This design was run with modified .lib files in place of the original ASAP7 PDK's. Gate delays, capacitances and power were changed (see the excerpt below), so these are not the results of the original ASAP7. The PDK's .lef, .gds and wire RC files are unchanged.

[src/rtl/seq_match_logger.sv]
// Match-event logger: timestamps each z pulse into a FIFO drained through a
// valid/ready port, and keeps saturating match and drop statistics.
module seq_match_logger #(
  parameter int DEPTH = 8,
  parameter int TS_W  = 16
) (
  input  logic                     clk,
  input  logic                     rst,
  input  logic                     z,
  input  logic                     clr,
  input  logic                     ev_ready,
  output logic                     ev_valid,
  output logic [TS_W-1:0]          ev_ts,
  output logic [$clog2(DEPTH):0]   level,
  output logic [15:0]              match_count,
  output logic [7:0]               drop_count,
  output logic                     overflow
);
  localparam int AW = $clog2(DEPTH);
  localparam int LW = AW + 1;

  logic [TS_W-1:0] ts;
  logic [TS_W-1:0] mem [DEPTH];
  logic [AW-1:0]   rd_ptr;
  logic [AW-1:0]   wr_ptr;
  logic            full;
  logic            pop;
  logic            push;
  logic            drop;

  // Handshake: the head entry is transferred in every cycle where
  // ev_valid && ev_ready; ev_valid never depends on ev_ready, and ev_ts
  // holds the head entry unchanged until it is transferred.
  assign ev_valid = (level != '0);
  assign full     = (level == LW'(DEPTH));
  assign pop      = ev_valid && ev_ready;
  // A pop in the same cycle frees the slot, so a full FIFO can still accept.
  assign push     = z && (!full || pop);
  assign drop     = z && full && !pop;
  assign ev_ts    = ev_valid ? mem[rd_ptr] : '0;

  always_ff @(posedge clk) begin
    if (!rst && !clr && push) begin
      mem[wr_ptr] <= ts;
    end
  end

  always_ff @(posedge clk) begin
    if (rst) begin
      ts          <= '0;
      rd_ptr      <= '0;
      wr_ptr      <= '0;
      level       <= '0;
      match_count <= '0;
      drop_count  <= '0;
      overflow    <= 1'b0;
    end else begin
      ts <= ts + 1'b1;
      if (clr) begin
        rd_ptr      <= '0;
        wr_ptr      <= '0;
        level       <= '0;
        match_count <= '0;
        drop_count  <= '0;
        overflow    <= 1'b0;
      end else begin
        if (push) wr_ptr <= wr_ptr + 1'b1;
        if (pop)  rd_ptr <= rd_ptr + 1'b1;
        case ({push, pop})
          2'b10:   level <= level + 1'b1;
          2'b01:   level <= level - 1'b1;
          default: level <= level;
        endcase
        if (z && (match_count != 16'hFFFF)) match_count <= match_count + 1'b1;
        if (drop && (drop_count != 8'hFF)) drop_count <= drop_count + 1'b1;
        if (drop) overflow <= 1'b1;
      end
    end
  end
endmodule
[config.mk]
export PLATFORM = asap7
export DESIGN_NAME = seq_match_logger
export DESIGN_NICKNAME = d
export VERILOG_FILES = /design/src/rtl/seq_match_logger.sv
export SDC_FILE = /design/constraint.sdc
export NUM_CORES = 1
export LEC_CHECK = 0
export ABC_AREA = 0
export BUFFER_PORTS_ARGS = -buffer_cell BUFx2_ASAP7_75t_R
export CORE_MARGIN = 1
export CORE_UTILIZATION = 50
export CORNER = TC
export CTS_CLUSTER_SIZE = 10
export DETAILED_ROUTE_END_ITERATION = 10
export PLACE_DENSITY = 0.69
export SYNTH_ARGS = -nofsm -noshare
export SYNTH_HDL_FRONTEND = slang
export SYNTH_SLANG_ARGS = --single-unit
export TC_NLDM_LIB_FILES = /design/modified/asap7sc7p5t_AO_RVT_TT_nldm_211120.lib /design/modified/asap7sc7p5t_INVBUF_RVT_TT_nldm_220122.lib /design/modified/asap7sc7p5t_OA_RVT_TT_nldm_211120.lib /design/modified/asap7sc7p5t_SIMPLE_RVT_TT_nldm_211120.lib /design/modified/asap7sc7p5t_SEQ_RVT_TT_nldm_220123.lib
[constraint.sdc]
# times in ps, capacitances in fF
create_clock -name clk -period 377 [get_ports clk]
set_clock_uncertainty 10 [all_clocks]
set_input_delay 94.25 -clock clk [delete_from_list [all_inputs] [get_ports clk]]
set_output_delay 94.25 -clock clk [all_outputs]
set_load 5 [all_outputs]
[asap7_excerpts/config.mk]
# From asap7/config.mk (excerpt)
# The design's config.mk overrides what is set with ?=.
export DONT_USE_CELLS          = *x1p*_ASAP7* *xp*_ASAP7*
export DONT_USE_CELLS          += SDF* ICG*
export IO_PLACER_H             ?= M4
export IO_PLACER_V             ?= M5
export MIN_ROUTING_LAYER       ?= M2
export MIN_CLK_ROUTING_LAYER   ?= M4
export MAX_ROUTING_LAYER       ?= M7
[asap7_excerpts/tech.lef]
# From asap7/lef/asap7_tech_1x_201209.lef (excerpt)
LAYER M2
  TYPE ROUTING ;
  DIRECTION HORIZONTAL ;
  WIDTH 0.018 ;
  PITCH 0.045 0.036 ;
END M2
LAYER M3
  TYPE ROUTING ;
  DIRECTION VERTICAL ;
  PITCH 0.036 ;
  WIDTH 0.018 ;
END M3
LAYER M4
  TYPE ROUTING ;
  DIRECTION HORIZONTAL ;
  PITCH 0.048 ;
  WIDTH 0.024 ;
END M4
LAYER M5
  TYPE ROUTING ;
  DIRECTION VERTICAL ;
  PITCH 0.048 ;
  WIDTH 0.024 ;
END M5
LAYER M6
  TYPE ROUTING ;
  DIRECTION HORIZONTAL ;
  PITCH 0.064 ;
  WIDTH 0.032 ;
END M6
LAYER M7
  TYPE ROUTING ;
  DIRECTION VERTICAL ;
  PITCH 0.064 ;
  WIDTH 0.032 ;
  TYPE ROUTING ;
  DIRECTION VERTICAL ;
END M7
# From asap7/lef/asap7sc7p5t_28_R_1x_220121a.lef (excerpt)
SITE asap7sc7p5t
  CLASS CORE ;
  SIZE 0.054 BY 0.270 ;
END asap7sc7p5t
[asap7_excerpts/setRC.tcl]
# From asap7/setRC.tcl (excerpt)
# kohm/um and fF/um, for estimates until the routed wires are extracted.
set_layer_rc -layer M2 -resistance 4.62311E-02 -capacitance 1.84542E-01
set_layer_rc -layer M3 -resistance 3.63251E-02 -capacitance 1.53955E-01
set_layer_rc -layer M4 -resistance 2.03083E-02 -capacitance 1.89434E-01
set_layer_rc -layer M5 -resistance 1.93005E-02 -capacitance 1.71593E-01
set_layer_rc -layer M6 -resistance 1.18619E-02 -capacitance 1.76146E-01
set_layer_rc -layer M7 -resistance 1.25311E-02 -capacitance 1.47030E-01
set_wire_rc -signal -resistance 3.23151E-02 -capacitance 1.73323E-01
set_wire_rc -clock -resistance 5.13971E-02 -capacitance 1.44549E-01
[asap7_excerpts/modified/cells.lib]
/* modified .lib: these are not the original PDK's values */
/* An excerpt, not the whole library; the values are the modified ones that the flow read. Cells:
   for some kinds of gate, the type with the most total area after synthesis of run 1. Some cells of
   the worst setup path after synthesis of run 1 are included. Delay tables are given for some arcs
   of that path, cut to the rows and columns near its slews and loads. Further tables are examples,
   with their first few index points only. All files have the units and conditions of the first.
   Other cells, attributes and tables are omitted. */
/* /design/modified/asap7sc7p5t_AO_RVT_TT_nldm_211120.lib (modified) */
library (asap7sc7p5t_AO_RVT_TT_nldm_211120) {
  delay_model : table_lookup;
  capacitive_load_unit (1,ff);
  leakage_power_unit : "1pW";
  time_unit : "1ps";
  voltage_unit : "1V";
  input_threshold_pct_fall : 50;
  input_threshold_pct_rise : 50;
  nom_voltage : 0.7;
  output_threshold_pct_fall : 50;
  output_threshold_pct_rise : 50;
  slew_lower_threshold_pct_fall : 10;
  slew_lower_threshold_pct_rise : 10;
  slew_upper_threshold_pct_fall : 90;
  slew_upper_threshold_pct_rise : 90;
  lu_table_template (delay_template_7x7_x1) {
    variable_1 : input_net_transition;
    variable_2 : total_output_net_capacitance;
  }
  power_lut_template (power_template_7x7_x1) {
    variable_1 : input_transition_time;
    variable_2 : total_output_net_capacitance;
  }
  cell (AOI21x1_ASAP7_75t_R) {
    area : 0.11664;
    leakage_power () {
      value : 170.125;
    }
    pin (Y) {
      direction : output;
      function : "(!A1 * !B) + (!A2 * !B)";
      timing () {
        related_pin : "A1";
        timing_sense : negative_unate;
        timing_type : combinational;
        cell_rise (delay_template_7x7_x1) {
          index_1 ("5, 10, 20");
          index_2 ("0.36, 0.72");
          values ( \
            "6.41471, 7.61434", \
            "7.39385, 8.58211", \
            "8.85479, 10.2852" \
          );
        }
      }
      internal_power () {
        related_pin : "B";
        when : "(!A1 * !A2)";
        rise_power (power_template_7x7_x1) {
          index_1 ("5, 10, 20");
          index_2 ("0.36, 0.72, 1.44");
          values ( \
            "0.286632, 0.291093, 0.296535", \
            "0.280141, 0.285688, 0.290706", \
            "0.279844, 0.279776, 0.281517" \
          );
        }
      }
    }
    pin (A1) {
      direction : input;
      capacitance : 0.867766;
    }
    pin (A2) {
      direction : input;
      capacitance : 0.751365;
    }
    pin (B) {
      direction : input;
      capacitance : 0.884809;
    }
  }
}
/* /design/modified/asap7sc7p5t_INVBUF_RVT_TT_nldm_220122.lib (modified) */
library (asap7sc7p5t_INVBUF_RVT_TT_nldm_211120) {
  lu_table_template (delay_template_7x7_x1) {
    variable_1 : input_net_transition;
    variable_2 : total_output_net_capacitance;
  }
  cell (BUFx2_ASAP7_75t_R) {
    area : 0.0729;
    leakage_power () {
      value : 111.869;
    }
    pin (Y) {
      direction : output;
      function : "A";
      timing () {
        related_pin : "A";
        timing_sense : positive_unate;
        timing_type : combinational;
        cell_rise (delay_template_7x7_x1) {
          index_1 ("20, 40");
          index_2 ("2.88, 5.76, 11.52");
          values ( \
            "27.0459, 33.4272, 45.6223", \
            "32.9024, 39.3503, 51.5975" \
          );
        }
        cell_fall (delay_template_7x7_x1) {
          index_1 ("5, 10, 20");
          index_2 ("1.44, 2.88, 5.76, 11.52");
          values ( \
            "19.5771, 22.8088, 28.3873, 38.6462", \
            "21.3636, 24.6182, 30.1974, 40.4568", \
            "25.2644, 28.4282, 33.9364, 44.304" \
          );
        }
      }
    }
    pin (A) {
      direction : input;
      capacitance : 0.432766;
    }
  }
  cell (INVx1_ASAP7_75t_R) {
    area : 0.04374;
    leakage_power () {
      value : 52.6936;
    }
    pin (Y) {
      direction : output;
      function : "!A";
      timing () {
        related_pin : "A";
        timing_sense : negative_unate;
        timing_type : combinational;
        cell_rise (delay_template_7x7_x1) {
          index_1 ("20, 40");
          index_2 ("2.88, 5.76, 11.52");
          values ( \
            "22.6461, 34.7295, 58.8947", \
            "30.2126, 42.7592, 66.8889" \
          );
        }
      }
    }
    pin (A) {
      direction : input;
      capacitance : 0.681921;
    }
  }
}
/* /design/modified/asap7sc7p5t_OA_RVT_TT_nldm_211120.lib (modified) */
library (asap7sc7p5t_OA_RVT_TT_nldm_211120) {
  lu_table_template (delay_template_7x7_x1) {
    variable_1 : input_net_transition;
    variable_2 : total_output_net_capacitance;
  }
  cell (OA211x2_ASAP7_75t_R) {
    area : 0.11664;
    leakage_power () {
      value : 182.213;
    }
    pin (Y) {
      direction : output;
      function : "(A1 * B * C) + (A2 * B * C)";
      timing () {
        related_pin : "A1";
        timing_sense : positive_unate;
        timing_type : combinational;
        cell_rise (delay_template_7x7_x1) {
          index_1 ("5, 10, 20");
          index_2 ("1.44, 2.88, 5.76");
          values ( \
            "21.0999, 24.4578, 30.0642", \
            "22.23, 25.5921, 31.1919", \
            "24.7124, 28.0624, 33.6456" \
          );
        }
      }
    }
    pin (A1) {
      direction : input;
      capacitance : 0.463687;
    }
    pin (A2) {
      direction : input;
      capacitance : 0.491063;
    }
    pin (B) {
      direction : input;
      capacitance : 0.374121;
    }
    pin (C) {
      direction : input;
      capacitance : 0.384231;
    }
  }
}
/* /design/modified/asap7sc7p5t_SIMPLE_RVT_TT_nldm_211120.lib (modified) */
library (asap7sc7p5t_SIMPLE_RVT_TT_nldm_211120) {
  lu_table_template (delay_template_7x7_x1) {
    variable_1 : input_net_transition;
    variable_2 : total_output_net_capacitance;
  }
  power_lut_template (power_template_7x7_x1) {
    variable_1 : input_transition_time;
    variable_2 : total_output_net_capacitance;
  }
  cell (AND3x1_ASAP7_75t_R) {
    area : 0.08748;
    pin (Y) {
      direction : output;
      function : "(A * B * C)";
      timing () {
        related_pin : "A";
        timing_sense : positive_unate;
        timing_type : combinational;
        cell_rise (delay_template_7x7_x1) {
          index_1 ("40, 80");
          index_2 ("2.88, 5.76");
          values ( \
            "37.5906, 48.363", \
            "43.6424, 54.6291" \
          );
        }
      }
    }
    pin (A) {
      direction : input;
      capacitance : 0.465906;
    }
    pin (B) {
      direction : input;
      capacitance : 0.436882;
    }
    pin (C) {
      direction : input;
      capacitance : 0.436309;
    }
  }
  cell (AND4x1_ASAP7_75t_R) {
    area : 0.10206;
    leakage_power () {
      value : 78.3086;
    }
    pin (Y) {
      direction : output;
      function : "(A * B * C * D)";
      timing () {
        related_pin : "A";
        timing_sense : positive_unate;
        timing_type : combinational;
        cell_fall (delay_template_7x7_x1) {
          index_1 ("10, 20, 40");
          index_2 ("0.72, 1.44, 2.88");
          values ( \
            "14.4533, 16.8891, 21.3286", \
            "17.5142, 19.9512, 24.4009", \
            "21.7553, 24.3524, 28.9157" \
          );
        }
      }
      internal_power () {
        related_pin : "D";
        rise_power (power_template_7x7_x1) {
          index_1 ("5, 10, 20");
          index_2 ("0.72, 1.44, 2.88");
          values ( \
            "0.115719, 0.119816, 0.12517", \
            "0.112063, 0.116046, 0.12131", \
            "0.107179, 0.110984, 0.116084" \
          );
        }
      }
    }
    pin (A) {
      direction : input;
      capacitance : 0.46975;
    }
    pin (B) {
      direction : input;
      capacitance : 0.436492;
    }
    pin (C) {
      direction : input;
      capacitance : 0.43395;
    }
    pin (D) {
      direction : input;
      capacitance : 0.448545;
    }
  }
  cell (FAx1_ASAP7_75t_R) {
    area : 0.20412;
    leakage_power () {
      value : 239.774;
    }
    pin (CON) {
      direction : output;
      function : "(!A * !B) + (!A * !CI) + (!B * !CI)";
      timing () {
        related_pin : "A";
        timing_sense : negative_unate;
        timing_type : combinational;
        cell_rise (delay_template_7x7_x1) {
          index_1 ("5, 10");
          index_2 ("0.72, 1.44, 2.88");
          values ( \
            "25.841, 33.4213, 48.4991", \
            "27.9934, 35.6461, 50.7055" \
          );
        }
      }
    }
    pin (SN) {
      direction : output;
      function : "(A * B * !CI) + (A * !B * CI) + (!A * B * CI) + (!A * !B * !CI)";
    }
    pin (A) {
      direction : input;
      capacitance : 1.77215;
    }
    pin (B) {
      direction : input;
      capacitance : 1.93681;
    }
    pin (CI) {
      direction : input;
      capacitance : 1.44963;
    }
  }
  cell (NAND2x1_ASAP7_75t_R) {
    area : 0.08748;
    leakage_power () {
      value : 80.2872;
    }
    pin (Y) {
      direction : output;
      function : "(!A) + (!B)";
      timing () {
        related_pin : "A";
        timing_sense : negative_unate;
        timing_type : combinational;
        cell_rise (delay_template_7x7_x1) {
          index_1 ("5, 10, 20");
          index_2 ("0.72, 1.44, 2.88");
          values ( \
            "13.0751, 16.81, 24.0947", \
            "15.2365, 19.094, 26.3544", \
            "19.8459, 23.6307, 30.981" \
          );
        }
      }
    }
    pin (A) {
      direction : input;
      capacitance : 1.0991;
    }
    pin (B) {
      direction : input;
      capacitance : 1.09927;
    }
  }
  cell (NOR3x1_ASAP7_75t_R) {
    area : 0.16038;
    leakage_power () {
      value : 85.2543;
    }
    pin (Y) {
      direction : output;
      function : "(!A * !B * !C)";
      timing () {
        related_pin : "A";
        timing_sense : negative_unate;
        timing_type : combinational;
        cell_rise (delay_template_7x7_x1) {
          index_1 ("5, 10, 20");
          index_2 ("0.72, 1.44");
          values ( \
            "12.5538, 16.647", \
            "14.3988, 18.6056", \
            "17.6825, 22.5202" \
          );
        }
      }
    }
    pin (A) {
      direction : input;
      capacitance : 1.27636;
    }
    pin (B) {
      direction : input;
      capacitance : 1.23986;
    }
    pin (C) {
      direction : input;
      capacitance : 1.19814;
    }
  }
  cell (OR3x1_ASAP7_75t_R) {
    area : 0.08748;
    leakage_power () {
      value : 94.835;
    }
    pin (Y) {
      direction : output;
      function : "(A) + (B) + (C)";
      timing () {
        related_pin : "A";
        timing_sense : positive_unate;
        timing_type : combinational;
        cell_rise (delay_template_7x7_x1) {
          index_1 ("5, 10, 20");
          index_2 ("0.72, 1.44, 2.88");
          values ( \
            "10.2446, 12.601, 17.0791", \
            "11.5349, 13.8869, 18.372", \
            "13.7487, 16.1063, 20.5964" \
          );
        }
      }
    }
    pin (A) {
      direction : input;
      capacitance : 0.544188;
    }
    pin (B) {
      direction : input;
      capacitance : 0.508817;
    }
    pin (C) {
      direction : input;
      capacitance : 0.50908;
    }
  }
  cell (XOR2x2_ASAP7_75t_R) {
    area : 0.16038;
    leakage_power () {
      value : 184.257;
    }
    pin (Y) {
      direction : output;
      function : "(A * !B) + (!A * B)";
      timing () {
        related_pin : "A";
        timing_sense : positive_unate;
        timing_type : combinational;
        when : "!B";
        cell_rise (delay_template_7x7_x1) {
          index_1 ("5, 10");
          index_2 ("1.44, 2.88, 5.76");
          values ( \
            "32.0283, 37.4601, 46.7694", \
            "33.7055, 39.1337, 48.4428" \
          );
        }
      }
    }
    pin (A) {
      direction : input;
      capacitance : 0.90242;
    }
    pin (B) {
      direction : input;
      capacitance : 0.95259;
    }
  }
}
/* /design/modified/asap7sc7p5t_SEQ_RVT_TT_nldm_220123.lib (modified) */
library (asap7sc7p5t_SEQ_RVT_TT_nldm_220123) {
  lu_table_template (delay_template_7x7) {
    variable_1 : input_net_transition;
    variable_2 : total_output_net_capacitance;
  }
  power_lut_template (passive_power_template_7x1) {
    variable_1 : input_transition_time;
  }
  cell (DFFHQNx1_ASAP7_75t_R) {
    area : 0.2916;
    leakage_power () {
      value : 241.224;
    }
    pin (QN) {
      direction : output;
      function : "IQN";
      timing () {
        related_pin : "CLK";
        timing_sense : non_unate;
        timing_type : rising_edge;
        cell_fall (delay_template_7x7) {
          index_1 ("5, 10, 20");
          index_2 ("0.72, 1.44");
          values ( \
            "42.6727, 47.5914", \
            "44.3072, 49.2245", \
            "47.3823, 52.301" \
          );
        }
      }
    }
    pin (CLK) {
      direction : input;
      capacitance : 0.536452;
      internal_power () {
        when : "(!D * !QN)";
        fall_power (passive_power_template_7x1) {
          index_1 ("5, 10");
          values ( \
            "0.889447, 0.884128" \
          );
        }
      }
    }
    pin (D) {
      direction : input;
      capacitance : 0.631469;
    }
    ff (IQN,IQNN) {
      clocked_on : "CLK";
      next_state : "!D";
    }
  }
}
# results with the modified .lib
# The excerpt's cells in the synthesized netlist of run 1

Instances and area:

| cell type                     | count | area of all instances (um^2) |
|---|---|---|
| DFFHQNx1                      | 182   | 53.071 |
| AOI21x1                       | 137   | 15.980 |
| AND4x1                        | 138   | 14.084 |
| OA211x2                       | 78    | 9.098 |
| BUFx2                         | 102   | 7.436 |
| NAND2x1                       | 74    | 6.474 |
| INVx1                         | 105   | 4.593 |
| OR3x1                         | 50    | 4.374 |
| AND3x1                        | 40    | 3.499 |
| NOR3x1                        | 6     | 0.962 |
| XOR2x2                        | 5     | 0.802 |
| FAx1                          | 1     | 0.204 |
| types not in the excerpt (20) | 131   | 15.280 |
| total                         | 1049  | 135.856 |

# Worst setup path after synthesis of run 1, arc by arc

No wires, ideal clock.

Path type: reg2out
Launch clock arrival: 0.0 ps

Arcs:

| cell type | pins      | edge in and out | input slew (ps) | load (fF) | cell delay (ps) |
|---|---|---|---|---|---|
| DFFHQNx1  | CLK -> QN | rise -> fall    | 0.0             | 0.43      | 39.1 |
| BUFx2     | A -> Y    | fall -> fall    | 15.3            | 3.98      | 28.8 |
| AND4x1    | A -> Y    | fall -> fall    | 19.0            | 0.43      | 16.2 |
| BUFx2     | A -> Y    | fall -> fall    | 6.8             | 4.44      | 26.5 |
| INVx1     | A -> Y    | fall -> rise    | 20.5            | 3.69      | 26.2 |
| BUFx2     | A -> Y    | rise -> rise    | 38.4            | 9.19      | 46.2 |
| AND3x1    | A -> Y    | rise -> rise    | 46.7            | 5.00      | 46.6 |

Arrival: 229.5 ps
Required time: 272.8 ps
Slack: 43.2 ps

# results with the modified .lib
==> Flow_metrics.wiki, run 1 <==
{| class="wikitable"
! Metric !! Value
|-
| Number of clock buffers inserted by TritonCTS || 17
|-
| Cell depth of the worst hold path || 3
|-
| Power per cell area || 12120 nW/um2
|-
| Result of the run || complete, but fails checks
|-
| Critical path endpoint category || output pin
|-
| # rows || 60
|-
| Root Buffer Master || BUFx4
|-
| Remaining max-slew budget at the tightest pin || 52.67%
|-
| IR drop worst, VDD || 0.006408 V
|-
| Clock latency on the worst-skew pair || 88 ps
|-
| Static leakage power || 148.7 nW
|-
| Hold Path End || match_count[0]
|-
| Post-route standard cell area excluding fillers || 147.3 um2
|-
| Largest stage delay on the critical path || 73 ps
|-
| Buffers added on ports || 50
|-
| Failing checks || setup timing
|-
| Final worst-path cycle share || 112.3%
|-
| Die Outline Area || 341.6 um2
|-
| Fraction of layout cells with a size suffix above 1 || 24.95%
|-
| Worst min-delay path startpoint || z
|-
| Tightest Hold Check Type || in2reg
|-
| Post-DP Area || 136.6 um2
|-
| Distinct cell type count after synthesis || 32
|-
| Worst Path Class, Setup || reg2out
|-
| Sequential fraction of the synthesis area || 39.06%
|-
| Cell with the most instances after synthesis || DFFHQNx1
|-
| WP buf/inv || 3
|-
| Wire length of the first global-routing pass || 4434 um
|-
| HPWL after detailed placement || 1797 um
|-
| Clock slew at reported path FFs || 22 ps
|-
| # nets final || 1047
|-
| Number of design rule violations left after detail routing || 0
|-
| Critical Path Slowest Stage Cell || DFFHQNx3
|-
| Vias post-DR || 9523
|-
| Final critical path time including I/O delays and setup || 423.4 ps
|-
| Diodes inserted || 0
|-
| Routability Congestion || 0.5486
|-
| Total I/O pin count || 51
|-
| Cell family with most CP delay || buffers and inverters
|-
| Post-synthesis instance area || 135.9 um2
|-
| Global-route total usage across every layer || 10.10%
|-
| Number of nets still failing antenna checks after routing || 0
|-
| Cell depth of the worst setup path || 7
|-
| Top achievable clock speed || 2362 MHz
|-
| Most used standard cells in the synthesized netlist || DFFHQNx1, AND4x1, AOI21x1
|-
| Syn_nets || 1055
|-
| Max Slew Vio Count || 0
|-
| Maximum buffer depth of the clock tree || 2
|-
| Final worst setup slack || -46.38 ps
|-
| Setup Total Neg Slack || -670.2 ps
|-
| Count of endpoints failing hold in the final timing report || 0
|-
| Detailed Route Iter0 Violations || 216
|-
| Wire length on M2 || 1126 um
|-
| Pre-antenna DRT Iters || 4
|-
| Remaining Overflow, GRT || 0
|-
| Via count of the first global-routing pass || 8420
|-
| Cell accounting for the most synthesized area || DFFHQNx1
|-
| Die span in y || 18.48 um
|-
| Number of sinks on the clock net || 182
|-
| Total number of yosys warnings || 1
|-
| DR vias/cell || 8.112
|-
| Transition at the pin with the smallest max-transition slack || 151.4 ps
|-
| Synth Area per Inst || 0.1295 um2
|-
| Layout filler cell count || 1338
|-
| Portion of synthesized cell area occupied by the leading cell type || 39.06%
|-
| Total length of routed M4 wires || 246 um
|-
| Number of cell instances on the worst register-to-register path || 6
|-
| Die width || 18.48 um
|-
| Async SR Flop Fraction || 0%
|-
| Initial Util || 51.09%
|-
| Area contributors post-synth || DFFHQNx1, AOI21x1, AND4x1
|-
| Critical Path Source Type || register
|-
| Highest fanout seen on the critical path || 27
|-
| Routed M3 length || 1438 um
|-
| Layout Area Growth over Synthesis || 8.414%
|-
| Max-cap check violation count || 0
|-
| Total Routed Length || 2850 um
|-
| Hold buffer count at CTS || 0
|-
| CTS tree || built
|-
| Endpoints failing setup || 16
|-
| Worst flop-to-flop path startpoint || level[2]
|-
| Number of H-tree levels || 4
|-
| Data required time at the worst endpoint || 273 ps
|-
| R2r setup slk || 75 ps
|-
| Synth Register Bits || 182
|-
| Ys flop type || DFFHQNx1
|-
| Post-synthesis cell count || 1049
|-
| Cells along the critical path || BUFx12f -> BUFx12f -> NAND2x1 -> OA211x2 -> OR3x1 -> AND3x1 -> BUFx6f
|-
| Routed WL per cell || 2.428 um
|-
| Endpoint of the worst register-to-register path || mem[7][13]
|-
| Setup repair after global routing missed its margin || true
|-
| Worst EP arrival || 319 ps
|-
| Maximum number of pins on one net before global-route repair || 69
|-
| Most frequent CP cell || BUFx12f
|-
| Std-Cell Core Area || 265.9 um2
|}
==> registers in the layout (all words and copies together), names as in the netlist, named ones only <==
register / cells
match_count: 16
level: 4
ts: 16
mem: 128
rd_ptr: 3
overflow: 1
drop_count: 8
wr_ptr: 3
==> metrics by stage <==
| stage | utilization, % | total power, mW | hold WS, ps | setup slack (ps) | std cells |
|---|---|---|---|---|---|
| finish | 55.38 | 1.785 | 29.05 | -46.38 | 1174 |
| global route | 55.38 | 1.812 | 24.64 | -56.16 | 1174 |
| CTS | 54.88 | 1.782 | 26.37 | -44.16 | 1172 |
| detailed placement | 51.35 | 1.193 | 36.59 | 32.26 | 1133 |
| global placement | 51.35 | 1.192 | 36.25 | 32.72 | 1133 |
| floorplan | - | 1.171 | 35.28 | 43.25 | 1049 |
==> worst reg2reg max path: stages, from the launching register on <==
cell and delay, ps:
DFFHQNx1 52, BUFx3 29, NAND2x1 17, OR4x1 39, BUFx6f 37, NAND3x2 87, AOI21x1 23
==> power breakdown <==
| group | total [mW] | internal (mW) | switching, mW |
|---|---|---|---|
| sequential | 0.996 | 0.968 | 0.0280 |
| combinational | 0.185 | 0.109 | 0.0759 |
| clock | 0.604 | 0.336 | 0.268 |
| total | 1.78 | 1.41 | 0.372 |
==> cell families after synthesis <==
logic type               synth area share, %
AO/OA/AOI/OAI                          21.78
AND/OR/NAND/NOR                        27.27
buffers and inverters                  11.15
flip-flops                             39.06
adder cells (fa/ha/maj)               0.1502
XOR/XNOR                              0.5903
==> timing repair <==
item | CTS | global route
gates cloned | 4 | 2
setup endpoints to repair | 17 | 17
pin swaps | 0 | 6
setup buffers | 3 | 0
resized for setup | 55 | 18
==> how the worst max path moves through the flow <==
stage,from,end,slack [ps]
2_1_floorplan,level[3],ev_ts[10],43
3_3_place_gp,register,ev_ts[10],33
3_5_place_dp,register,ev_ts[8],32
4_1_cts,register,ev_ts[10],-44
5_1_grt,register,ev_ts[8],-56
6_report,register,ev_ts[13],-46
==> cell type report <==
cell class	instances	area [um2]	share of cell area, %
clock inverters	13	2.770	1.881
multi-input cells	633	68.18	46.29
flip-flops and latches	182	53.10	36.05
inverters	106	4.695	3.187
repair inverters	1	0.05832	0.03960
repair buffers	100	11.10	7.533
well taps	120	3.499	2.376
clock buffers	19	3.893	2.643
==> cell usage in the layout, fill, tap and decap left out, types with 21 or more instances in the layout <==
cell type / count
AND3x1: 39
AND4x1: 137
AOI21x1: 137
BUFx2: 33
BUFx3: 36
BUFx6f: 21
DFFHQNx1: 181
INVx1: 103
NAND2x1: 67
OA211x2: 78
OAI21x1: 21
OR3x1: 50
==> per-layer routing <==
layer | track usage [%] | part of all wire (%) | vias to the layer above
M7 | 0 | 0 | -
M6 | 0 | 0 | 0
M5 | 1.838 | 1.4 | 0
M4 | 2.373 | 8.6 | 44
M3 | 20.93 | 50 | 519
M2 | 23.92 | 40 | 5271
M1 | - | - | 3689
Note: power is estimated with default switching activity, not from simulation.
==> run 2: changes to the inputs <==
- CORE_UTILIZATION: 50 -> 60
- PLACE_DENSITY: 0.69 -> 0.8
# results with the modified .lib
==> Flow_metrics.wiki, run 2 (synthesized netlist as in run 1, its figures left out) <==
{| class="wikitable"
! Metric !! Value
|-
| Result of the run || complete, but fails checks
|-
| Failing checks || setup timing
|-
| Buffers added on ports || 50
|-
| Number of sinks on the clock net || 182
|-
| Die span in y || 17.05 um
|-
| Final worst setup slack || -46.94 ps
|-
| Diodes inserted || 0
|-
| Max Slew Vio Count || 0
|-
| Highest fanout seen on the critical path || 20
|-
| Root Buffer Master || BUFx4
|-
| Transition at the pin with the smallest max-transition slack || 144.1 ps
|-
| Commonest cells after routing, fill and taps aside || DFFHQNx1, AND4x1, AOI21x1
|-
| Cell depth of the worst hold path || 4
|-
| Clock latency on the worst-skew pair || 86 ps
|-
| Top achievable clock speed || 2359 MHz
|-
| Routed WL per cell || 2.311 um
|-
| Largest registers in the final layout || mem: 128 flops, match_count: 16 flops, ts: 16 flops
|-
| Maximum number of pins on one net before global-route repair || 71
|-
| DR vias/cell || 8.234
|-
| Maximum buffer depth of the clock tree || 2
|-
| Fraction of layout cells with a size suffix above 1 || 25.02%
|-
| Worst flop-to-flop path startpoint || level[2]
|-
| Tightest Hold Check Type || in2reg
|-
| HPWL after detailed placement || 1745 um
|-
| Final cell utilization of the core || 65.84%
|-
| Post-DP Area || 136.3 um2
|-
| Global-route total usage across every layer || 11.55%
|-
| Max-cap check violation count || 0
|-
| Clock slew at reported path FFs || 21 ps
|-
| Endpoint of the worst register-to-register path || mem[0][7]
|-
| Remaining Overflow, GRT || 0
|-
| Endpoints failing setup || 16
|-
| Via count of the first global-routing pass || 8645
|-
| Setup repair after global routing missed its margin || true
|-
| Critical path endpoint category || output pin
|-
| Power per cell area || 12010 nW/um2
|-
| Detailed Route Iter0 Violations || 291
|-
| Max FFs per register || 128
|-
| R2r setup slk || 73 ps
|-
| Wire length of the first global-routing pass || 4326 um
|-
| Hold buffer count at CTS || 0
|-
| Worst min-delay path startpoint || clr
|-
| Worst hold-check slack || 33.84 ps
|-
| Critical Path Source Type || register
|-
| IR drop worst, VDD || 0.004518 V
|-
| Initial Util || 60.94%
|-
| Remaining max-slew budget at the tightest pin || 54.97%
|-
| Setup Total Neg Slack || -699.6 ps
|-
| Final critical path time including I/O delays and setup || 423.9 ps
|-
| Overall power after layout || 1.762 mW
|-
| Worst EP arrival || 320 ps
|-
| # rows || 55
|-
| Total Routed Length || 2702 um
|-
| Worst Path Class, Setup || reg2out
|-
| Static leakage power || 149.5 nW
|-
| Number of clock buffers inserted by TritonCTS || 17
|-
| Post-placement setup slack || 38.62 ps
|-
| # nets final || 1052
|-
| Number of design rule violations left after detail routing || 0
|-
| Non-filler instance count after layout || 1169
|-
| Pre-antenna DRT Iters || 4
|-
| Number of cell instances on the worst register-to-register path || 7
|-
| Std-Cell Core Area || 222.9 um2
|-
| Die width || 17.05 um
|-
| Data required time at the worst endpoint || 273 ps
|-
| Register bank with the most flops || mem
|-
| Total I/O pin count || 51
|-
| Placed cell count || 1123
|-
| Count of endpoints failing hold in the final timing report || 0
|-
| Number of nets still failing antenna checks after routing || 0
|-
| Vias post-DR || 9625
|-
| Number of H-tree levels || 4
|-
| Final worst-path cycle share || 112.5%
|-
| Commonest non-fill, non-tap cell in the layout || DFFHQNx1
|-
| Post-route standard cell area excluding fillers || 146.8 um2
|-
| Routability Congestion || 0.5718
|-
| Layout Area Growth over Synthesis || 8.039%
|-
| Die Outline Area || 290.6 um2
|-
| CTS tree || built
|-
| Hold Path End || level[2]
|}
-- run 2: timing repair --
action	4_1_cts	5_1_grt
gates cloned	7	1
resized for setup	61	5
setup endpoints to repair	17	17
pin swaps	0	1
setup buffers	4	2
-- run 2: layout make-up --
class | count | area (um2)
fillers | 1075 | 76.15
multi-input cells | 633 | 68.00
flip-flops and latches | 182 | 53.10
repair buffers | 106 | 11.96
inverters | 106 | 4.666
clock buffers | 20 | 4.126
well taps | 110 | 3.208
clock inverters | 12 | 1.720
-- run 2: worst max path at each step --
stage,start,endpoint,slack [ps],cells past startpoint
final,register,ev_ts[3],-47,6
after global routing,register,ev_ts[12],-55,7
after CTS,register,ev_ts[12],-43,7
after detailed placement,register,ev_ts[12],39,6
after global placement,register,ev_ts[12],39,6
after floorplan,level[3],ev_ts[10],43,6
-- run 2: layer usage --
layer	GRT usage, %	wire (um)
M6	0	0
M3	23.30	1368
M4	2.479	266
M7	0	0
M5	2.043	36
M2	28.36	1031
-- run 2: worst max-delay path, stage by stage, from the launching register on --
cell      delay [ps]
DFFHQNx3          72
BUFx6f            30
BUFx10            31
OA211x2           28
OR3x1             26
AND3x1            16
BUFx3             24
-- run 2: report_power, final --
group | switching, mW | internal [mW] | leakage, nW
sequential | 0.0270 | 0.969 | 41.7
combinational | 0.0757 | 0.113 | 101
clock | 0.241 | 0.336 | 6.42
total | 0.344 | 1.42 | 149
==> run 3: changes to the inputs <==
- SETUP_SLACK_MARGIN: not set -> 40.0
# results with the modified .lib
==> Flow_metrics.wiki, run 3 (synthesized netlist as in run 1, its figures left out) <==
{| class="wikitable"
! Metric !! Value
|-
| Commonest non-fill, non-tap cell in the layout || DFFHQNx1
|-
| Std-Cell Core Area || 222.9 um2
|-
| CTS tree || built
|-
| Number of clock buffers inserted by TritonCTS || 17
|-
| Register bank with the most flops || mem
|-
| Layout Area Growth over Synthesis || 8.446%
|-
| Worst Path Class, Setup || reg2out
|-
| Routability Congestion || 0.5718
|-
| Transition at the pin with the smallest max-transition slack || 155.2 ps
|-
| Max FFs per register || 128
|-
| Number of cell instances on the worst register-to-register path || 7
|-
| Most frequent CP cell || BUFx6f
|-
| Wire length of the first global-routing pass || 4350 um
|-
| Result of the run || complete, but fails checks
|-
| Routed WL per cell || 2.321 um
|-
| Cells along the critical path || BUFx6f -> BUFx16f -> NAND2x1 -> OA211x2 -> OR3x1 -> AND3x1 -> BUFx6f
|-
| Number of H-tree levels || 4
|-
| Clock latency on the worst-skew pair || 87 ps
|-
| Critical Path Source Type || register
|-
| Cell depth of the worst hold path || 4
|-
| Final worst-path cycle share || 112.4%
|-
| Total Routed Length || 2716 um
|-
| Worst hold-check slack || 32.80 ps
|-
| Initial Util || 60.94%
|-
| Setup Total Neg Slack || -685.5 ps
|-
| Remaining Overflow, GRT || 0
|-
| Number of nets still failing antenna checks after routing || 0
|-
| M4 track demand over resource in global routing || 2.465%
|-
| Max-cap check violation count || 0
|-
| Largest stage delay on the critical path || 72 ps
|-
| Data required time at the worst endpoint || 273 ps
|-
| Global route hottest layer || M2
|-
| Final cell utilization of the core || 66.09%
|-
| # rows || 55
|-
| DR vias/cell || 8.292
|-
| Final critical path time including I/O delays and setup || 423.8 ps
|-
| Critical path endpoint category || output pin
|-
| Endpoints failing setup || 16
|-
| # nets final || 1053
|-
| Buffers added on ports || 50
|-
| Maximum number of pins on one net before global-route repair || 71
|-
| Fraction of M2 tracks used by global routing || 28.88%
|-
| Failing checks || setup timing
|-
| Highest fanout seen on the critical path || 11
|-
| Number of sinks on the clock net || 182
|-
| Worst min-delay path startpoint || clr
|-
| Via count of the first global-routing pass || 8692
|-
| Diodes inserted || 0
|-
| Power per cell area || 12010 nW/um2
|-
| Root Buffer Master || BUFx4
|-
| Die width || 17.05 um
|-
| Fraction of layout cells with a size suffix above 1 || 25.38%
|-
| Worst EP arrival || 320 ps
|-
| IR drop worst, VDD || 0.004518 V
|-
| Top achievable clock speed || 2360 MHz
|-
| Critical Path Slowest Stage Cell || DFFHQNx3
|-
| Setup repair after global routing missed its margin || true
|-
| Clock slew at reported path FFs || 21 ps
|-
| Maximum buffer depth of the clock tree || 2
|-
| Final worst setup slack || -46.81 ps
|-
| HPWL after detailed placement || 1745 um
|-
| GRT M3 Usage || 23.09%
|-
| Die span in y || 17.05 um
|-
| Hold buffer count at CTS || 0
|-
| Tightest Hold Check Type || in2reg
|-
| Die Outline Area || 290.6 um2
|-
| Worst flop-to-flop path startpoint || level[2]
|-
| Count of endpoints failing hold in the final timing report || 0
|-
| Number of design rule violations left after detail routing || 0
|-
| Overall power after layout || 1.770 mW
|-
| Pre-antenna DRT Iters || 4
|-
| Commonest cells after routing, fill and taps aside || DFFHQNx1, AND4x1, AOI21x1
|-
| Max Slew Vio Count || 0
|-
| Vias post-DR || 9702
|-
| Global-route total usage across every layer || 11.62%
|-
| Remaining max-slew budget at the tightest pin || 51.50%
|-
| Largest registers in the final layout || mem: 128 flops, match_count: 16 flops, ts: 16 flops
|-
| Total I/O pin count || 51
|-
| Static leakage power || 150.4 nW
|-
| Detailed Route Iter0 Violations || 292
|}
-- run 3: worst paths after layout --
check / slack [ps] / end
setup / recovery: -47 / ev_ts[7]
hold / removal: 33 / level[2]
setup reg to reg: 72 / mem[3][11]
hold reg to reg: 36 / mem[1][0]
-- run 3: repair_timing --
item                                    in CTS  in global routing
pin swaps                                    1                  1
cloned                                       7                  0
gates resized for setup                     69                  4
setup buffers                                8                  0
endpoints found under the setup margin      17                 18
-- run 3: report_power, final --
part           total, mW  internal (mW)  switching (mW)  leakage, nW
clock              0.578          0.336           0.242         6.42
sequential         0.996          0.969          0.0271         41.7
combinational      0.196          0.119          0.0770          102
-- run 3: metal layers --
metal	vias to the layer above	wire length [um]
M1	3702	-
M2	5269	1034
M3	688	1355
M4	43	286
M5	0	39
M6	0	0
M7	-	0
-- run 3: cell type report --
class / count / area, um2
fill: 1068 / 75.60
multi-input combinational: 633 / 68.12
sequential: 182 / 53.10
timing repair buffer: 107 / 12.38
inverter: 106 / 4.680
clock buffer: 20 / 4.126
tap: 110 / 3.208
clock inverter: 12 / 1.720
-- run 3: critical path: cells and delay by family (launching register included) --
kind / cells / cell delay, ps
AO/OA/AOI/OAI: 1 / 23
buffers and inverters: 3 / 78
AND/OR/NAND/NOR: 3 / 55
flip-flops: 1 / 72
-- run 3: per-stage QoR --
stage	std cells	instance area, um2	setup slack (ps)
after floorplan	1049	135.9	43.25
after global placement	1123	136.3	39.35
after detailed placement	1123	136.3	38.62
after CTS	1170	147.1	-42.62
after global routing	1170	147.3	-54.39
final	1170	147.3	-46.81
